<file path="config.mk">
export PLATFORM = asap7
export DESIGN_NAME = cory_demux2
export DESIGN_NICKNAME = d
export VERILOG_FILES = /design/src/rtl/cory_demux2.sv
export SDC_FILE = /design/constraint.sdc
export NUM_CORES = 1
export LEC_CHECK = 0
export BUFFER_PORTS_ARGS = -buffer_cell BUFx2_ASAP7_75t_R
export CAP_MARGIN = 20
export CORE_AREA = 1 1 8.7 8.9
export CORNER = TC
export DETAILED_ROUTE_END_ITERATION = 16
export DIE_AREA = 0 0 9.7 9.9
export GPL_TIMING_DRIVEN = 0
export PLACE_DENSITY_LB_ADDON = 0.12
export RECOVER_POWER = 100
export SYNTH_ARGS = -nofsm -noshare
export SYNTH_HDL_FRONTEND = slang
export SYNTH_HIERARCHICAL = 1
export SYNTH_MINIMUM_KEEP_SIZE = 0
export SYNTH_SLANG_ARGS = --single-unit
</file>
<file path="constraint.sdc">
# times in ps, capacitances in fF
create_clock -name clk -period 340 [get_ports clk]
set_input_delay 17 -clock clk [delete_from_list [all_inputs] [get_ports clk]]
set_output_delay 17 -clock clk [all_outputs]
set_load 3 [all_outputs]
</file>
<file path="src/rtl/cory_demux2.sv">
// Two-way tag-routed demux with a private D-entry FIFO per output. Data is
// visible one cycle after acceptance. Input ready depends only on the tagged FIFO's registered fill level.

module cory_demux2_fifo #(
  parameter int W = 8,
  parameter int D = 2
) (
  input  logic         clk,
  input  logic         reset_n,
  input  logic         push_vld,
  input  logic [W-1:0] push_dat,
  input  logic         pop_rdy,
  output logic         full,
  output logic         out_vld,
  output logic [W-1:0] out_dat
);

  localparam int CW = $clog2(D + 1);
  localparam int PW = (D > 1) ? $clog2(D) : 1;

  logic [PW-1:0] wr_ptr_q, wr_ptr_d;
  logic [PW-1:0] rd_ptr_q, rd_ptr_d;
  logic [CW-1:0] count_q, count_d;
  logic [W-1:0]  mem_q [D];
  logic [W-1:0]  mem_d [D];
  logic          push_ok;
  logic          pop_ok;

  // Pointers wrap explicitly so non-power-of-two depths stay correct.
  function automatic logic [PW-1:0] ptr_inc(input logic [PW-1:0] p);
    return (p == PW'(D - 1)) ? '0 : p + PW'(1);
  endfunction

  assign full    = (count_q == CW'(D));
  assign out_vld = (count_q != '0);
  assign out_dat = mem_q[rd_ptr_q];
  assign push_ok = push_vld & ~full;
  assign pop_ok  = out_vld & pop_rdy;

  always_comb begin
    wr_ptr_d = wr_ptr_q;
    rd_ptr_d = rd_ptr_q;
    count_d  = count_q;
    mem_d    = mem_q;
    if (push_ok) begin
      mem_d[wr_ptr_q] = push_dat;
      wr_ptr_d        = ptr_inc(wr_ptr_q);
    end
    if (pop_ok) begin
      rd_ptr_d = ptr_inc(rd_ptr_q);
    end
    case ({push_ok, pop_ok})
      2'b10:   count_d = count_q + CW'(1);
      2'b01:   count_d = count_q - CW'(1);
      default: count_d = count_q;
    endcase
  end

  always_ff @(posedge clk or negedge reset_n) begin
    if (!reset_n) begin
      wr_ptr_q <= '0;
      rd_ptr_q <= '0;
      count_q  <= '0;
    end else begin
      wr_ptr_q <= wr_ptr_d;
      rd_ptr_q <= rd_ptr_d;
      count_q  <= count_d;
    end
  end

  // Storage needs no reset: occupancy alone decides what is valid.
  always_ff @(posedge clk) begin
    mem_q <= mem_d;
  end

endmodule

module cory_demux2 #(
  parameter int N = 8,
  parameter int D = 2
) (
  input  logic         clk,
  input  logic         reset_n,
  input  logic         i_a_v,
  input  logic [N-1:0] i_a_d,
  input  logic         i_a_s,
  output logic         o_a_r,
  output logic         o_z0_v,
  output logic [N-1:0] o_z0_d,
  input  logic         i_z0_r,
  output logic         o_z1_v,
  output logic [N-1:0] o_z1_d,
  input  logic         i_z1_r
);

  logic full0;
  logic full1;
  logic acc;
  logic push0_vld;
  logic push1_vld;

  // A full FIFO never passes its consumer's ready back to the input.
  assign o_a_r     = i_a_s ? ~full1 : ~full0;
  assign acc       = i_a_v & o_a_r;
  assign push0_vld = acc & ~i_a_s;
  assign push1_vld = acc & i_a_s;

  cory_demux2_fifo #(.W(N), .D(D)) u_fifo0 (
    .clk      (clk),
    .reset_n  (reset_n),
    .push_vld (push0_vld),
    .push_dat (i_a_d),
    .pop_rdy  (i_z0_r),
    .full     (full0),
    .out_vld  (o_z0_v),
    .out_dat  (o_z0_d)
  );

  cory_demux2_fifo #(.W(N), .D(D)) u_fifo1 (
    .clk      (clk),
    .reset_n  (reset_n),
    .push_vld (push1_vld),
    .push_dat (i_a_d),
    .pop_rdy  (i_z1_r),
    .full     (full1),
    .out_vld  (o_z1_v),
    .out_dat  (o_z1_d)
  );

endmodule

</file>
======== Word level (Yosys, flattened, before mapping) ========
Index checks and enable logic that the tools add are counted.
cells by class
  $add $sub $neg .......................... 8
  magnitude comparators ................... 6
  equal/unequal tests ..................... 6
  mux-type cells .......................... 19
  bitwise logic cells ..................... 14
  reductions and logical operators ........ 6
operators by type and width
  operator             number
  $mux 8               8
  $bwmux 16            2
  $demux 8 s1          2
  $eq 2x2->1 const B   4
  $ge 2x2->1 const B   4
  $not 1->2            4
  $pmux 2 s2           2
  $reduce_bool 2->1    4
  $and 1x1->1          7
  $mux 1               5
  $add 1x1->1 const B  4
  $add 2x1->2 const B  2
  $eq 2x1->1 const B   2
  $lt 2x1->1 const B   2
  $sub 2x1->2 const B  2
  $not 1->1            3
  $logic_and 1x1->1    2
storage, ports and cells
  register bits after elaboration ......... 40
  bits of input ports ..................... 14
  output and inout bits ................... 19
  word-level logic and storage cells ...... 69

======== Depth between registers and ports, before layout ========
Gate-level depths: netlist of run 1.
  word-level depth ........................ 8
  mapped depth ............................ 9
  gate-level depth less buffers ........... 8

======== Hierarchy ========
The synthesis of run 1 kept the hierarchy.
modules (own cells, without submodules)
  module                       instances  cells an instance  area each (um2)  sequential area each (um2)
  cory_demux2_fifo at u_fifo1  1          105                13.938           6.182
  cory_demux2_fifo at u_fifo0  1          103                13.822           6.182
  cory_demux2                  1          7                  0.525            0.000

======== Worst setup path before layout of run 1 ========
OpenSTA, ideal clock, no wires.
  path kind ............................... register -> register
  start ................................... reg u_fifo1.count_q[1]
  end ..................................... reg u_fifo1/mem_q[0] in the netlist's numbering
  setup time .............................. 17.5 ps
  arrival ................................. 282.1 ps
  required time ........................... 322.5 ps
  setup slack ............................. 40.4 ps
  cell stages (with the launch flop) ...... 10
  path buffers ............................ 1
  period minus slack after synthesis ...... 299.6 ps
  cell sequence ........................... DFFASRHQNx1 > INVx1 > AND2x2 > INVx1 > AND3x1 > INVx1 > AO211x2 > BUFx6f > NAND2x1 > OA21x2
between the ends
  longest elaborated chain between the ends .. 6
RTL lines
  what                    line  text
  from (decl)             23    logic [CW-1:0] count_q, count_d;
  from (signal assigned)  67    count_q <= count_d;
  $eq 2x2->1              34    assign full = (count_q == CW'(D));
  named net full1         97    logic full1;
  $not 1->1               103   assign o_a_r = i_a_s ? ~full1 : ~full0;
  $mux 1                  103
  $and 1x1->1             104   assign acc = i_a_v & o_a_r;
  $and 1x1->1             106   assign push1_vld = acc & i_a_s;
  named net push1_vld     100   logic push1_vld;
  $and 1x1->1             37    assign push_ok = push_vld & ~full;
  to (signal assigned)    73    mem_q <= mem_d;
  to (decl)               24    logic [W-1:0] mem_q [D];
The timed path passes the listed nets, and every way through them passes these cells.
A chain may end at the register's enable or synchronous reset.

======== Worst setup path after layout of run 1 ========
  start ................................... reg u_fifo1.count_q[1]
  end ..................................... reg u_fifo1/mem_q[5] in the netlist's numbering
Same word-level chain as after synthesis.

==> key figures, run 1 <==
Clock tree
  – Root Driver: BUFx2
  – CTS buffer count: 5
  – Maximum level of the CTS H-tree: 2
  – Clk buf depth: 2
  – Post_cts resized: 0
  – # clock sinks: 40
  – Reg clk slew, reported paths: between 30 and 40 ps
  – TritonCTS clock tree: built
  – Clk Latency, worst-skew pair: 52 ps

Pwr
  – Comb pwr share: 0.510
  – Pwr dens: around 23,000 nW/um^2
  – Maximum vdd drop: 0.003761 V
  – Sw frac: 0.3583
  – Int Pwr: between 0.4 and 0.5 mW
  – Clock share of power: 0.081
  – Switch Pwr: ~0.28 mW
  – P_leak: roughly 27 nW
  – Sequential share of power: 0.410

Routing
  – TritonRoute pass-1 iters: 3
  – M3 wire len: about 210 um
  – Via count: 1,872
  – Remaining DRCs: 0
  – Vias per inst: about 5.6
  – Final wirelength: 453 um
  – Post-route ant nets: 0
  – DRT M2 WL: 203 um
  – DR WL M4: 26 um
  – DRT iter0 DRCs: 8
  – WL per Instance: approximately 1.4 um

Timing
  – Fin crit share: 0.9517
  – FMAX: between 3000 and 4000 MHz
  – Unrepaired setup endpoints after global routing: no
  – Slew Limit Fails: 0
  – Slew margin rel.: 0.7730
  – Min cycle time layout: between 300 and 400 ps
  – WHS: 2.528 ps
  – Setup violators final: 0
  – Setup TNS: 0 ps
  – Clk_skew: between 4 and 5 ps
  – Final hold violations: 0
  – Slew @ Worst Pin: about 73 ps

Synthesis
  – Mean Syn Cell Area: between 0.1 and 0.15 um^2
  – Flops & latches, synth: 40
  – Fraction of registers with async set/reset: 0.2000
  – Post-synth top flop: DFFHQNx1
  – Synth Warn #: 34
  – Synth Instances: approximately 220
  – Sequential area share after synthesis: 0.4371
  – Post-Synthesis Cell Area: 28.29 um^2
  – Yosys cell types: 25

Cells and area
  – Share of layout cells above drive strength 1: 0.4493
  – Final net count: slightly below 300
  – Antenna cells: 0
  – P&R area growth vs syn: 19.59%
  – Final non-filler cell total: about 330

Critical path
  – Reg2reg start: u_fifo1/count_q[1]
  – CP max stage delay: between 70 and 80 ps
  – Worst setup SP type: flip-flop
  – Crit path kind: flip-flop to flip-flop
  – Crit-path max FO: 10
  – Worst EP required: approximately 380 ps
  – Cells along the critical path: INVx1, AND2x2, INVx1, AND3x1, INVx1, AO211x2, BUFx6f, NAND2x1, OA21x2
  – Worst EP arrival: ~370 ps
  – CP startpoint: u_fifo1/count_q[1]
  – Slowest cell on the critical path: DFFASRHQNx1
  – Most used cell, CP: INVx1
  – CP endpoint kind: flip-flop

Place
  – Post-DP HPWL: ~330 um
  – Input/output buffers: 32
  – Dpl cells: 309
  – Final Wtd Congestion: 0.5198

Hold path
  – HP Start: i_a_d[6]
  – Worst Hold Class: primary input to flip-flop

Global routing
  – Number of global-route vias before repair: around 1,800
  – Tot GR Track Use: 0.06115
  – Largest net degree at the start of global routing: 12
  – Total grt overflow: 0
  – First-pass GRT wire length: around 760 um

Run status
  – Status: complete, no violations

Die
  – Die width: 9.700 um
  – Die ar.: roughly 96 um^2
  – CORE AREA: 57.97 um^2
  – Die Height: roughly 9.9 um
  – Boundary Pins: 33
  – Initial Util: 0.4879
  – Row cnt: 28

Run
  – # Max-Cap Violations: 0
-- path summary, 6_finish.rpt --
kind / end / slack (ps) / cells after the start
min in group asynchronous: u_fifo1/rd_ptr_q / 16 / 5
max in group asynchronous: u_fifo0/wr_ptr_q / 305 / 5
hold / removal: u_fifo0/mem_q[14] / 3 / 3
hold reg to reg: u_fifo1/mem_q[6] / 64 / 2
setup reg to reg: u_fifo1/mem_q[5] / 16 / 9
setup / recovery: u_fifo1/mem_q[5] / 16 / 9
-- flip-flops by register name, indices dropped and copies added, names as in the netlist --
name and cells:
u_fifo1/mem_q 16, u_fifo1/rd_ptr_q 1, u_fifo0/mem_q 16, u_fifo0/count_q 2, u_fifo0/wr_ptr_q 1, u_fifo1/count_q 2
u_fifo1/wr_ptr_q 1, u_fifo0/rd_ptr_q 1
-- power by group through the flow --
stage          logic (mW)  registers, mW  clock network, mW
2_1_floorplan       0.319          0.318                  0
3_3_place_gp        0.393          0.323                  0
3_5_place_dp        0.394          0.323                  0
4_1_cts             0.398          0.316             0.0635
5_1_grt             0.413          0.320             0.0673
6_report            0.392          0.315             0.0620
-- critical path, delay by kind of cell, from the launching register on --
family	cells	cell delay [ps]
AOI/OAI and AO/OA	2	67
buffers and inverters	4	92
DFF	1	75
and+or+nand+nor	3	79
-- kinds of logic (layout without fill, tap and decap cells) --
logic type | count (synthesis) | after routing | share of synthesized area
buffers and inverters | 39 | 94 | 0.09742
and+or+nand+nor | 65 | 65 | 0.2036
AOI/OAI and AO/OA | 65 | 65 | 0.2361
DFF | 40 | 40 | 0.4371
other | 2 | 8 | 0.003093
xor gates and xnor gates | 4 | 4 | 0.02268
-- placed cells by master, fill, tap and decap left out, types with 4 or more instances in the layout --
| master | n |
|---|---|
| AND2x2 | 6 |
| OA21x2 | 33 |
| DFFASRHQNx1 | 8 |
| DFFHQNx1 | 32 |
| NAND2x1 | 35 |
| NOR2x1 | 16 |
| INVx1 | 25 |
| AO21x1 | 21 |
| OA211x2 | 4 |
| BUFx2 | 60 |
| TIEHIx1 | 8 |
-- synth_stat cells, types with 3 or more instances --
cell type,count,share of area
AND2x2,6,0.019
AND3x1,3,0.0093
AO21x1,21,0.065
AO21x2,3,0.011
BUFx2,4,0.010
BUFx6f,4,0.021
DFFASRHQNx1,8,0.11
DFFHQNx1,32,0.33
INVx1,25,0.039
NAND2x1,34,0.11
NOR2x1,16,0.049
OA211x2,4,0.016
OA21x2,33,0.12
-- what timing repair did --
item | CTS | global route
hold endpoints to repair | 40 | 0
setup endpoints to repair | 0 | 2
hold buffers | 14 | 0
setup buffers | 0 | 2
-- cell type report --
type	instances	area [um^2]
Buffer	10	1.064
Clock buffer	7	0.5103
Fill cell	344	24.14
Inverter	29	1.356
Multi-Input combinational cell	134	13.02
Sequential cell	40	12.36
Tap cell	56	1.633
Tie cell	8	0.3499
Timing Repair Buffer	48	3.528
-- routing by layer --
metal | up-vias | part of all wire | global-route usage
M6 | 0 | 0 | 0
M5 | 0 | 0.040 | 0.02507
M3 | 66 | 0.45 | 0.1135
M7 | - | 0 | 0
M4 | 19 | 0.057 | 0.02150
M2 | 994 | 0.45 | 0.1397
M1 | 793 | - | -
-- stage by stage --
stage	utilization	cell area [um^2]	power [mW]	setup WS [ps]
6_report	0.5835	33.83	0.7696	16.41
5_1_grt	0.5835	33.83	0.7998	6.287
4_1_cts	0.5873	34.04	0.7773	11.86
3_5_place_dp	0.5609	32.51	0.7165	12.38
3_3_place_gp	0.5609	32.51	0.7154	14.16
2_1_floorplan	-	28.55	0.6367	40.38
(Power assumes the default switching activity.)
==> run 2, diff against run 1 <==
- BUFFER_PORTS_ARGS: -buffer_cell BUFx2_ASAP7_75t_R -> not set
- DONT_BUFFER_PORTS: not set -> 1
==> run 2 against run 1 <==
Sequential power about the same. Largest cell class unchanged. Highest routed layer unchanged. Combinational power is 7.7% lower. Non-clock buffer count fell by 14. Critical endpoint unchanged. Die area did not move. First-iteration DRC count increased to 5.6 times the previous value. Critical path type unchanged. Fmax is essentially flat. Cell area is 2.3% lower.
==> key figures, run 2 (same netlist as run 1, synthesis figures left out) <==
Routing
  – DR WL M4: 33 um (+27%)
  – DRT iter0 DRCs: 45 (+37)
  – Post-route ant nets: 0 (unchanged)
  – DRT M2 WL: 191 um (-5.9%)
  – TritonRoute pass-1 iters: 3 (unchanged)
  – Final wirelength: 504 um (+11%)
  – Vias per inst: 5.912 (+4.8%)
  – Via count: 1,880 (+0.43%)
  – M3 wire len: 264 um (+28%)
  – WL per Instance: 1.585 um (+16%)
  – Remaining DRCs: 0 (unchanged)

Clock tree
  – Root Driver: BUFx2
  – Reg clk slew, reported paths: 35 ps (about the same)
  – CTS buffer count: 5 (unchanged)
  – # clock sinks: 40 (unchanged)
  – Maximum level of the CTS H-tree: 2 (unchanged)
  – Post_cts resized: 0 (unchanged)
  – Clk Latency, worst-skew pair: 53 ps (about the same)
  – Clk buf depth: 2 (unchanged)
  – TritonCTS clock tree: built

Die
  – Row cnt: 28 (unchanged)
  – Die Height: 9.900 um (unchanged)
  – Die ar.: 96.03 um^2 (unchanged)
  – Initial Util: 0.4879 (unchanged)
  – CORE AREA: 57.97 um^2 (unchanged)
  – Die width: 9.700 um (unchanged)
  – Boundary Pins: 33 (unchanged)

Critical path
  – Worst setup SP type: flip-flop
  – FF-to-FF path depth: 8 (-1)
  – Crit path kind: flip-flop to flip-flop
  – CP endpoint kind: flip-flop
  – Crit-path max FO: 10 (unchanged)
  – Worst EP required: 382 ps (-2 ps)
  – Worst EP arrival: 366 ps (-3 ps)

Run
  – # Max-Cap Violations: 0 (unchanged)

Timing
  – Slew Limit Fails: 0 (unchanged)
  – Setup TNS: 0 ps (unchanged)
  – Unrepaired setup endpoints after global routing: no
  – Setup violators final: 0 (unchanged)
  – Slew margin rel.: 0.7760 (+0.003056)
  – Final hold violations: 0 (unchanged)
  – Clk_skew: 4.318 ps (-0.6428 ps)
  – Slew @ Worst Pin: 71.67 ps (-0.9781 ps)
  – Min cycle time layout: 323.4 ps (-0.1580 ps)
  – Fin crit share: 0.9513 (about the same)
  – FMAX: 3092 MHz (about the same)

Global routing
  – First-pass GRT wire length: 836 um (+9.7%)
  – Total grt overflow: 0 (unchanged)
  – Number of global-route vias before repair: 1,890 (+5.9%)
  – Tot GR Track Use: 0.06683 (+0.005683)
  – Largest net degree at the start of global routing: 12 (unchanged)

Run status
  – Status: complete, no violations

Pwr
  – Maximum vdd drop: 0.003163 V (-16%)
  – Pwr dens: 22,660 nW/um^2 (-0.42%)
  – P_leak: 26.07 nW (-1.9%)

Hold path
  – Worst Hold Class: primary input to flip-flop
  – Cells on Worst Hold Path: 3 (unchanged)

Place
  – Post-DP HPWL: 373.6 um (+15%)
  – Final Wtd Congestion: 0.5100 (-1.9%)
  – Input/output buffers: 0 (-100%)

Cells and area
  – Share of layout cells above drive strength 1: 0.4160 (-0.03324)
  – P&R area growth vs syn: 16.86%
  – Antenna cells: 0 (unchanged)
  – Commonest non-fill, non-tap cell in the layout: BUFx2
  – Final net count: 276 (-4.8%)
  – Final Util: 0.5702 (-0.01333)
  – Biggest regs: u_fifo0/mem_q: 16 flops, u_fifo1/mem_q: 16 flops
  – Most frequent cells in the layout: 44 x BUFx2, 35 x NAND2x1, 33 x OA21x2, 32 x DFFHQNx1, 25 x INVx1
## run 2: final cells by class
type / instances / area [um^2]
plain buffers: 10 / 1.254
clock buffers: 7 / 0.5978
fillers: 313 / 24.92
inverters: 29 / 1.356
multi-input cells: 134 / 13.01
flip-flops and latches: 40 / 12.36
well taps: 56 / 1.633
tie cells: 8 / 0.3499
repair buffers: 34 / 2.493
## run 2: stage by stage
step                      cells  power [mW]  area [um^2]  hold slack [ps]  setup WS, ps
after floorplan             221      0.6367        28.55           -4.163         40.38
after global placement      277      0.6605        30.18           -3.983         22.14
after detailed placement    277      0.6683        30.18           -3.980         12.95
after CTS                   315      0.7525        33.04           0.5979         8.494
after global routing        318      0.7760        33.05           0.1728         3.570
final                       318      0.7488        33.05            2.245         16.57
## run 2: routing by layer
metal | part of all wire | up-vias | track usage
M7 | 0 | - | 0
M6 | 0 | 0 | 0
M5 | 0.030 | 0 | 0.02023
M4 | 0.065 | 17 | 0.02232
M3 | 0.52 | 77 | 0.1444
M2 | 0.38 | 1021 | 0.1365
M1 | - | 765 | -
## run 2: critical path, stage by stage (launching register included)
cell,delay (ps)
DFFASRHQNx1,92
AND2x2,38
INVx1,10
AND3x1,36
INVx1,25
AO211x2,44
BUFx6f,30
NAND2x1,12
OA21x2,23
## run 2: final timing paths
check                              startpoint                  to  slack (ps)
setup / recovery           u_fifo1/count_q[0]    u_fifo1/mem_q[5]          17
hold / removal                         i_z1_r  u_fifo1/count_q[0]           2
setup reg to reg           u_fifo1/count_q[0]    u_fifo1/mem_q[5]          17
hold reg to reg              u_fifo0/mem_q[1]    u_fifo0/mem_q[1]          64
max in group asynchronous             reset_n    u_fifo0/wr_ptr_q         304
min in group asynchronous             reset_n  u_fifo1/count_q[0]          16
## run 2: power by group
part | internal (mW) | leakage (nW) | switching, mW | total [mW]
Sequential | 0.260 | 8.67 | 0.0572 | 0.317
Clock | 0.0257 | 0.614 | 0.0439 | 0.0696
Combinational | 0.187 | 16.8 | 0.175 | 0.362
## run 2: repair_timing
item,in CTS,in global routing
hold endpoints to repair,46,8
hold buffers,31,2
endpoints found under the setup margin,0,2
setup buffers,0,1
==> run 3, diff against run 2 <==
- ABC_CLOCK_PERIOD_IN_PS: not set -> 340
- RECOVER_POWER: 100 -> 25
==> run 3 against run 2 <==
Core utilization up 0.35 points. Sequential share of layout area down 0.23 points. First-iteration DRC count shrank 8.9%. Cell area grew 0.62%. Routed wire length increased by 0.40%. Via count about the same. Power increased by 0.33%. Cell count unchanged. Worst setup slack worse by 0.46 ps. Non-clock buffer count stayed put. Largest power group unchanged.
==> key figures, run 3 (same netlist as run 1, synthesis figures left out) <==
Die
  – Die width: 9.700 um (unchanged)
  – CORE AREA: 57.97 um^2 (unchanged)
  – Die Height: 9.900 um (unchanged)
  – Row cnt: 28 (unchanged)
  – Die ar.: 96.03 um^2 (unchanged)
  – Initial Util: 0.4879 (unchanged)
  – Boundary Pins: 33 (unchanged)

Cells and area
  – Share of layout cells above drive strength 1: 0.4198 (+0.003817)
  – Most frequent cells in the layout: 42 x BUFx2, 34 x NAND2x1, 33 x OA21x2, 32 x DFFHQNx1, 25 x INVx1
  – P&R area growth vs syn: 17.58%
  – Final non-filler cell total: 318 (unchanged)
  – Antenna cells: 0 (unchanged)
  – Biggest regs: u_fifo0/mem_q: 16 flops, u_fifo1/mem_q: 16 flops
  – Final net count: 276 (unchanged)
  – Commonest non-fill, non-tap cell in the layout: BUFx2

Clock tree
  – # clock sinks: 40 (unchanged)
  – Root Driver: BUFx2
  – Clk Latency, worst-skew pair: 53 ps (about the same)
  – Clk buf depth: 2 (unchanged)
  – CTS buffer count: 5 (unchanged)
  – Reg clk slew, reported paths: 36 ps (about the same)
  – TritonCTS clock tree: built
  – Maximum level of the CTS H-tree: 2 (unchanged)

Hold path
  – Worst Hold Class: primary input to flip-flop

Global routing
  – Total grt overflow: 0 (unchanged)
  – First-pass GRT wire length: 836 um (unchanged)
  – Number of global-route vias before repair: 1,890 (unchanged)
  – Largest net degree at the start of global routing: 12 (unchanged)
  – Tot GR Track Use: 0.06683 (unchanged)

Routing
  – WL per Instance: 1.591 um (+0.40%)
  – Vias per inst: 5.915 (about the same)
  – M3 wire len: 264 um (unchanged)
  – DR WL M4: 34 um (+3.0%)
  – Final wirelength: 506 um (+0.40%)
  – Remaining DRCs: 0 (unchanged)
  – TritonRoute pass-1 iters: 3 (unchanged)
  – DRT M2 WL: 191 um (unchanged)
  – DRT iter0 DRCs: 41 (-8.9%)
  – Post-route ant nets: 0 (unchanged)
  – Via count: 1,881 (+0.053%)

Timing
  – Slew Limit Fails: 0 (unchanged)
  – Final hold violations: 0 (unchanged)
  – Slew margin rel.: 0.7718 (-0.004228)
  – FMAX: 3088 MHz (-0.14%)
  – Clk_skew: 4.513 ps (+0.1944 ps)
  – Setup violators final: 0 (unchanged)
  – Fin crit share: 0.9526 (+0.001344)
  – Slew @ Worst Pin: 73.02 ps (+1.353 ps)
  – Unrepaired setup endpoints after global routing: no
  – Min cycle time layout: 323.9 ps (+0.4569 ps)
  – Setup TNS: 0 ps (unchanged)

Run status
  – Status: complete, no violations

Run
  – # Max-Cap Violations: 0 (unchanged)

Pwr
  – Pwr dens: 22,590 nW/um^2 (-0.29%)
  – Maximum vdd drop: 0.003177 V (+0.43%)
  – P_leak: 26.58 nW (+1.9%)

Critical path
  – CP endpoint kind: flip-flop
  – Crit-path max FO: 10 (unchanged)
  – Crit path kind: flip-flop to flip-flop
  – Worst setup SP type: flip-flop
  – Worst EP arrival: 366 ps (about the same)
  – Worst EP required: 382 ps (about the same)

Place
  – Input/output buffers: 0 (unchanged)
  – Dpl cells: 277 (unchanged)
  – Post-DP HPWL: 373.6 um (unchanged)
  – Final Wtd Congestion: 0.5100 (unchanged)
==> run 3: repair_timing <==
item,in CTS,in global routing
endpoints found under the hold margin,46,8
gates resized for setup,0,0
hold buffers,31,2
setup buffers,0,1
setup endpoints to repair,0,2
==> run 3: area by class of cell <==
cell class	count	area, um^2
tie cells	8	0.3499
well taps	56	1.633
multi-input cells	134	13.06
inverters	29	1.356
flip-flops and latches	40	12.36
clock buffers	7	0.5978
fillers	308	24.71
plain buffers	10	1.400
repair buffers	34	2.493
==> run 3: path summary, 6_finish.rpt <==
kind	cells past startpoint	endpoint	from	slack, ps
max in group asynchronous	5	u_fifo0/wr_ptr_q	reset_n	304
min	3	u_fifo1/count_q[0]	i_z1_r	2
min in group asynchronous	5	u_fifo1/count_q[0]	reset_n	16
min reg2reg	2	u_fifo0/mem_q[1]	u_fifo0/mem_q[1]	64
max	8	u_fifo1/mem_q[5]	u_fifo1/count_q[0]	16
max reg2reg	8	u_fifo1/mem_q[5]	u_fifo1/count_q[0]	16
==> run 3: where the power goes <==
group	leakage, nW	switching, mW	internal [mW]
logic	17.3	0.176	0.189
registers	8.67	0.0574	0.260
clock network	0.614	0.0436	0.0257
==> run 3: metal layers <==
layer / GRT usage / vias to the layer above / share of wire
M7: 0 / - / 0
M6: 0 / 0 / 0
M5: 0.02023 / 0 / 0.030
M4: 0.02232 / 17 / 0.067
M3: 0.1444 / 84 / 0.52
M2: 0.1365 / 1015 / 0.38
M1: - / 765 / -
==> run 3: critical path, cell delays in order (launching register included) <==
cell         delay (ps)
DFFASRHQNx1          92
AND2x2               38
INVx1                10
AND3x1               36
INVx1                25
AO211x2              44
BUFx6f               30
NAND2x1              12
OA21x2               23
==> run 3: metrics by stage <==
stage	cell area, um^2	hold WS, ps	power [mW]	utilization	worst slack [ps]
CTS	33.04	0.5979	0.7525	0.5699	8.494
floorplan	28.55	-4.163	0.6367	-	40.38
global placement	30.18	-3.983	0.6605	0.5206	22.14
global route	33.26	0.1350	0.7785	0.5737	3.570
detailed placement	30.18	-3.980	0.6683	0.5206	12.95
finish	33.26	2.022	0.7513	0.5737	16.11
